--- config.mk ---
export PLATFORM = ihp-sg13g2
export DESIGN_NAME = song_writer
export DESIGN_NICKNAME = d
export VERILOG_FILES = /design/src/rtl/song_writer.sv
export SDC_FILE = /design/constraint.sdc
export NUM_CORES = 1
export LEC_CHECK = 0
export ABC_AREA = 1
export BUFFER_PORTS_ARGS = -buffer_cell sg13g2_buf_2
export CORE_MARGIN = 25
export CORE_UTILIZATION = 57
export DETAILED_ROUTE_END_ITERATION = 8
export HOLD_SLACK_MARGIN = 0.12
export PLACE_DENSITY = 0.79
export SLEW_MARGIN = 20
export SYNTH_ARGS = -nofsm -noshare
export SYNTH_HDL_FRONTEND = slang
export SYNTH_SLANG_ARGS = --single-unit
--- constraint.sdc ---
create_clock -name clk_i -period 1.9 [get_ports clk_i]
set_input_delay 0.19 -clock clk_i [delete_from_list [all_inputs] [get_ports clk_i]]
set_output_delay 0.19 -clock clk_i [all_outputs]
set_load 0.005 [all_outputs]
--- src/rtl/song_writer.sv ---
// Records a monophonic key performance into song RAM entries {note_type, note, duration, metadata}.
// A rest entry carrying the beats since the previous note start precedes each new note.
module song_writer (
  input  logic        clk_i,
  input  logic        reset_i,
  input  logic        record_i,
  input  logic [1:0]  song_i,
  input  logic        beat_i,
  input  logic        key_press_i,
  input  logic        key_release_i,
  input  logic [5:0]  key_note_i,
  input  logic [2:0]  key_meta_i,
  output logic        wr_en_o,
  output logic [6:0]  wr_addr_o,
  output logic [15:0] wr_data_o,
  output logic        recording_o,
  output logic        rec_done_o,
  output logic [5:0]  entries_o
);

  typedef enum logic [2:0] {
    S_IDLE    = 3'd0,
    S_GAP     = 3'd1,
    S_WR_REST = 3'd2,
    S_HELD    = 3'd3,
    S_WR_NOTE = 3'd4,
    S_DONE    = 3'd5
  } state_t;

  state_t      state_q, state_d;
  logic [5:0]  wr_ptr_q, wr_ptr_d;
  logic [4:0]  note_slot_q, note_slot_d;
  logic [4:0]  gap_cnt_q, gap_cnt_d;
  logic [5:0]  dur_cnt_q, dur_cnt_d;
  logic [1:0]  song_q, song_d;
  logic [5:0]  note_q, note_d;
  logic [2:0]  meta_q, meta_d;
  logic        rest_to_held_q, rest_to_held_d;
  logic        wr_en_q, wr_en_d;
  logic [6:0]  wr_addr_q, wr_addr_d;
  logic [15:0] wr_data_q, wr_data_d;
  logic        recording_q, recording_d;
  logic        rec_done_q, rec_done_d;
  logic [5:0]  entries_q, entries_d;

  logic [4:0]  gap_beat_s;
  logic [5:0]  need_s;
  logic [5:0]  avail_s;
  logic [5:0]  dur_wr_s;

  function automatic logic [4:0] sat_inc5(input logic [4:0] v);
    sat_inc5 = (v == 5'd31) ? 5'd31 : v + 5'd1;
  endfunction

  function automatic logic [5:0] sat_inc6(input logic [5:0] v);
    sat_inc6 = (v == 6'd63) ? 6'd63 : v + 6'd1;
  endfunction

  // a beat arriving with a press is counted into the gap before the rest is sized
  assign gap_beat_s = beat_i ? sat_inc5(gap_cnt_q) : gap_cnt_q;
  assign need_s     = (gap_beat_s != 5'd0) ? 6'd2 : 6'd1;
  assign avail_s    = 6'd32 - wr_ptr_q;

  // Next-state, counter and output-register logic
  always_comb begin
    state_d        = state_q;
    wr_ptr_d       = wr_ptr_q;
    note_slot_d    = note_slot_q;
    gap_cnt_d      = gap_cnt_q;
    dur_cnt_d      = dur_cnt_q;
    song_d         = song_q;
    note_d         = note_q;
    meta_d         = meta_q;
    rest_to_held_d = rest_to_held_q;
    wr_en_d        = 1'b0;
    wr_addr_d      = 7'd0;
    wr_data_d      = 16'd0;
    dur_wr_s       = 6'd0;

    case (state_q)
      S_IDLE: begin
        if (record_i) begin
          state_d   = S_GAP;
          wr_ptr_d  = 6'd0;
          gap_cnt_d = 5'd0;
          dur_cnt_d = 6'd0;
          song_d    = song_i;
        end else begin
          state_d = S_IDLE;
        end
      end
      S_GAP: begin
        if (!record_i) begin
          state_d = S_DONE;
        end else if (key_press_i) begin
          note_d    = key_note_i;
          meta_d    = key_meta_i;
          gap_cnt_d = gap_beat_s;
          if (need_s > avail_s) begin
            state_d = S_DONE;
          end else if (gap_beat_s != 5'd0) begin
            state_d        = S_WR_REST;
            rest_to_held_d = 1'b1;
          end else begin
            state_d     = S_HELD;
            note_slot_d = wr_ptr_q[4:0];
            wr_ptr_d    = wr_ptr_q + 6'd1;
            dur_cnt_d   = 6'd0;
          end
        end else if (beat_i && (gap_cnt_q >= 5'd30)) begin
          // gap would hit the rest field limit: flush a full-length rest and keep waiting
          if (wr_ptr_q == 6'd32) begin
            state_d = S_DONE;
          end else begin
            state_d        = S_WR_REST;
            rest_to_held_d = 1'b0;
            gap_cnt_d      = 5'd31;
          end
        end else begin
          gap_cnt_d = gap_beat_s;
        end
      end
      S_WR_REST: begin
        gap_cnt_d = 5'd0;
        if (rest_to_held_q) begin
          state_d     = S_HELD;
          note_slot_d = wr_ptr_q[4:0] + 5'd1;
          wr_ptr_d    = wr_ptr_q + 6'd2;
          dur_cnt_d   = 6'd0;
        end else begin
          state_d  = S_GAP;
          wr_ptr_d = wr_ptr_q + 6'd1;
        end
      end
      S_HELD: begin
        if (beat_i) begin
          dur_cnt_d = sat_inc6(dur_cnt_q);
          gap_cnt_d = sat_inc5(gap_cnt_q);
        end else begin
          dur_cnt_d = dur_cnt_q;
        end
        if (key_release_i || !record_i) begin
          state_d = S_WR_NOTE;
        end else begin
          state_d = S_HELD;
        end
      end
      S_WR_NOTE: begin
        if (record_i) begin
          state_d = S_GAP;
        end else begin
          state_d = S_DONE;
        end
      end
      S_DONE: begin
        if (record_i) begin
          state_d = S_DONE;
        end else begin
          state_d = S_IDLE;
        end
      end
      default: begin
        state_d = S_IDLE;
      end
    endcase

    // write strobes are registered, so they are decoded from the state being entered
    case (state_d)
      S_WR_REST: begin
        wr_en_d   = 1'b1;
        wr_addr_d = {song_q, wr_ptr_q[4:0]};
        wr_data_d = {1'b1, 1'b0, gap_cnt_d, 6'd0, 3'd0};
      end
      S_WR_NOTE: begin
        dur_wr_s  = (dur_cnt_d == 6'd0) ? 6'd1 : dur_cnt_d;
        wr_en_d   = 1'b1;
        wr_addr_d = {song_q, note_slot_q};
        wr_data_d = {1'b0, note_q, dur_wr_s, meta_q};
      end
      default: begin
        wr_en_d = 1'b0;
      end
    endcase

    recording_d = (state_d == S_GAP) || (state_d == S_HELD) ||
                  (state_d == S_WR_REST) || (state_d == S_WR_NOTE);
    rec_done_d  = (state_d == S_DONE);
    entries_d   = wr_ptr_d;
  end

  // State, counter and output registers with synchronous active-low reset
  always_ff @(posedge clk_i) begin
    if (!reset_i) begin
      state_q        <= S_IDLE;
      wr_ptr_q       <= 6'd0;
      note_slot_q    <= 5'd0;
      gap_cnt_q      <= 5'd0;
      dur_cnt_q      <= 6'd0;
      song_q         <= 2'd0;
      note_q         <= 6'd0;
      meta_q         <= 3'd0;
      rest_to_held_q <= 1'b0;
      wr_en_q        <= 1'b0;
      wr_addr_q      <= 7'd0;
      wr_data_q      <= 16'd0;
      recording_q    <= 1'b0;
      rec_done_q     <= 1'b0;
      entries_q      <= 6'd0;
    end else begin
      state_q        <= state_d;
      wr_ptr_q       <= wr_ptr_d;
      note_slot_q    <= note_slot_d;
      gap_cnt_q      <= gap_cnt_d;
      dur_cnt_q      <= dur_cnt_d;
      song_q         <= song_d;
      note_q         <= note_d;
      meta_q         <= meta_d;
      rest_to_held_q <= rest_to_held_d;
      wr_en_q        <= wr_en_d;
      wr_addr_q      <= wr_addr_d;
      wr_data_q      <= wr_data_d;
      recording_q    <= recording_d;
      rec_done_q     <= rec_done_d;
      entries_q      <= entries_d;
    end
  end

  assign wr_en_o     = wr_en_q;
  assign wr_addr_o   = wr_addr_q;
  assign wr_data_o   = wr_data_q;
  assign recording_o = recording_q;
  assign rec_done_o  = rec_done_q;
  assign entries_o   = entries_q;

endmodule

==> metrics <==
initial antenna violation count=0; Flop pwr share=59.0%; worst slew pin tran=0.3916 ns; clock share of power=30.5%; RSZ-0062 raised after global routing=no; Cells after DPL=496; crit path DAT=1.82 ns; Root Buffer=buf_4; Tcrit/Tclk final=85.76%; CTS H-tree lvls=4; failing checks=max-fanout violations; nets@finish=548; Period minus WS final=1.630 ns; first-pass GRT wire length=17,810 um; WP data required=2.09 ns; Vias/cell=5.372; clock skew=0.005136 ns; antenna-violating nets left=0; 1st-iter DRT viols=217; WL final=11,350 um; area of the core=0.009812 mm^2; FP Rows=26; Routed wire per std cell=21.41 um; Bufs on Longest Clock Path=2; maximum vdd drop=0.004948 V; # IOs=49; Inserted Diodes=0; CTS buffer count=17; # clock sinks=63; worst hold path type=input port to flop; Post-Syn Area=0.005753 mm^2; synth warn=1; internal power=2.656 mW; final hold vios=0; Setup Viol. Count Final=0; die area=0.02264 mm^2; post-synthesis cell type count=28; Switching Power=624.9 uW; Setup TNS Final=0 ns; max-slew violations=0; FMAX=613.7 MHz; TritonRoute pass-1 iters=4; gr usage total=7.230%; Final HPWL DP=8518 um; # fillers=443; Layout Cells excl Fill=530; worst reg2reg setup slack=0.27 ns; DIE HEIGHT=150.5 um; DR WL Metal3=4091 um; share of layout cells above drive strength 1=16.42%; status=finished, violations left; vias=2,847; Metal4 Routed Length=789 um; max-fanout violation count=1; Tapcells=0; CTS tree=done; Cell Pwr Density=449.8 mW/mm^2; pin count of the biggest net entering global routing=17; most frequent cells in the layout=dfrbpq_1, tiehi, inv_1; total power=3.281 mW; CP Max Fanout=8; RD Place Congestion=0.4744; Final Core Density=74.33%; sequential area share after synthesis=53.65%; Die Wd=150.5 um; area grow syn2layout=26.77%; crit end category=flop; Logic pwr share=10.6%; Worst setup SP type=flop; Clock Pin Slew Worst Setup and Hold Paths=0.03 ns; hold_ws=0.1874 ns; Pleak=200.8 nW; WL Metal2=6466 um; uppermost routed layer=Metal4; vias in the first global route=2,776; Setup CP Type=flop to flop; DR DRC count=0; initial cell density of the core=58.64%; Mean Syn Cell Area=15.02 um^2; worst skew pair latency=0.33 ns; # port buffers=48; Switching Fraction=19.05%; GRT Residual Overflow=0; relative slew slack=84.38%; Max Cap Violations=0; register bit count reported by yosys=63; synthesized instance count=383
logic make-up (layout without fill, tap and decap cells):
| kind of cell | count (synthesis) | after routing | synth area share, % |
|---|---|---|---|
| buffers and inverters | 65 | 150 | 6.938 |
| DFF | 63 | 63 | 53.65 |
| other | 1 | 63 | 0.1262 |
| xor gates and xnor gates | 7 | 7 | 1.766 |
| and+or+nand+nor | 149 | 149 | 21.35 |
| AOI/OAI and AO/OA | 98 | 98 | 16.17 |
per-stage QoR:
step / worst slack, ns / instance area, um^2
after floorplan: 0.4774 / 6203
after global placement: 0.2033 / 6643
after detailed placement: 0.1523 / 6643
after CTS: 0.1843 / 7268
after global routing: 0.05600 / 7294
final: 0.2705 / 7294
layout make-up:
cell class | count | area, um^2 | share of cell area [%]
tie | 63 | 457.2 | 6.269
multi-input combinational | 254 | 2264 | 31.04
timing repair buffer | 78 | 789.3 | 10.82
sequential | 63 | 3086 | 42.31
clock inverter | 1 | 5.443 | 0.07463
inverter | 54 | 299.4 | 4.104
clock buffer | 17 | 391.9 | 5.373
what timing repair did:
action                                 in CTS  in global routing
setup buffers                               0                  2
resized for setup                           0                  1
hold buffers                               14                  0
setup endpoints to repair                   0                  2
endpoints found under the hold margin      16                  0
worst paths after layout:
| kind | start | endpoint | cells after the start |
|---|---|---|---|
| max | state_q[0] | wr_data_o[13] | 7 |
| min | record_i | song_q[1] | 3 |
| max reg2reg | state_q[0] | wr_data_o[13] | 7 |
| min reg2reg | meta_q[1] | wr_data_o[1] | 2 |
flip-flops by register name, indices dropped and copies added, names as in the netlist, 3 cells and up:
signal,count
wr_data_o,16
wr_addr_o,7
dur_cnt_q,6
entries_o,6
note_q,6
gap_cnt_q,5
note_slot_q,5
meta_q,3
state_q,3
routing by layer:
metal	vias to the layer above	track usage, %
Metal5	-	0
Metal1	1534	-
Metal3	104	9.461
Metal4	0	0.7433
Metal2	1209	20.11
worst max-delay path: stages (launching register included):
cell and delay (ns):
dfrbpq_1 0.26, inv_1 0.16, nor3_2 0.26, nand2_1 0.28, nor2_1 0.12, inv_1 0.10
buf_1 0.18, o21ai_1 0.13
cell usage after synthesis:
cell | n | area [um^2]
a21o_1 | 2 | 25.40
a21oi_1 | 39 | 353.8
a21oi_2 | 2 | 29.03
a221oi_1 | 1 | 14.52
a22oi_1 | 10 | 108.5
buf_1 | 8 | 58.06
buf_2 | 2 | 18.14
buf_8 | 1 | 23.59
dfrbpq_1 | 63 | 3086
inv_1 | 51 | 277.6
inv_2 | 3 | 21.77
nand2_1 | 51 | 370.1
nand2_2 | 7 | 76.20
nand2b_1 | 6 | 54.43
nand3_1 | 11 | 99.79
nand3b_1 | 2 | 25.40
nand4_1 | 2 | 21.77
nor2_1 | 48 | 348.4
nor2_2 | 3 | 32.66
nor2b_1 | 3 | 27.22
nor2b_2 | 2 | 25.40
nor3_1 | 9 | 81.65
nor3_2 | 2 | 32.66
nor4_1 | 3 | 32.66
o21ai_1 | 44 | 399.2
tiehi | 1 | 7.258
xnor2_1 | 6 | 87.09
xor2_1 | 1 | 14.52
power groups by stage:
stage	registers [mW]	logic [mW]	clock network, mW
finish	1.93	0.347	1.00
global route	1.94	0.388	1.08
CTS	1.93	0.333	1.02
detailed placement	1.95	0.313	0
global placement	1.95	0.305	0
floorplan	1.94	0.216	0
(Power assumes the default switching activity.)
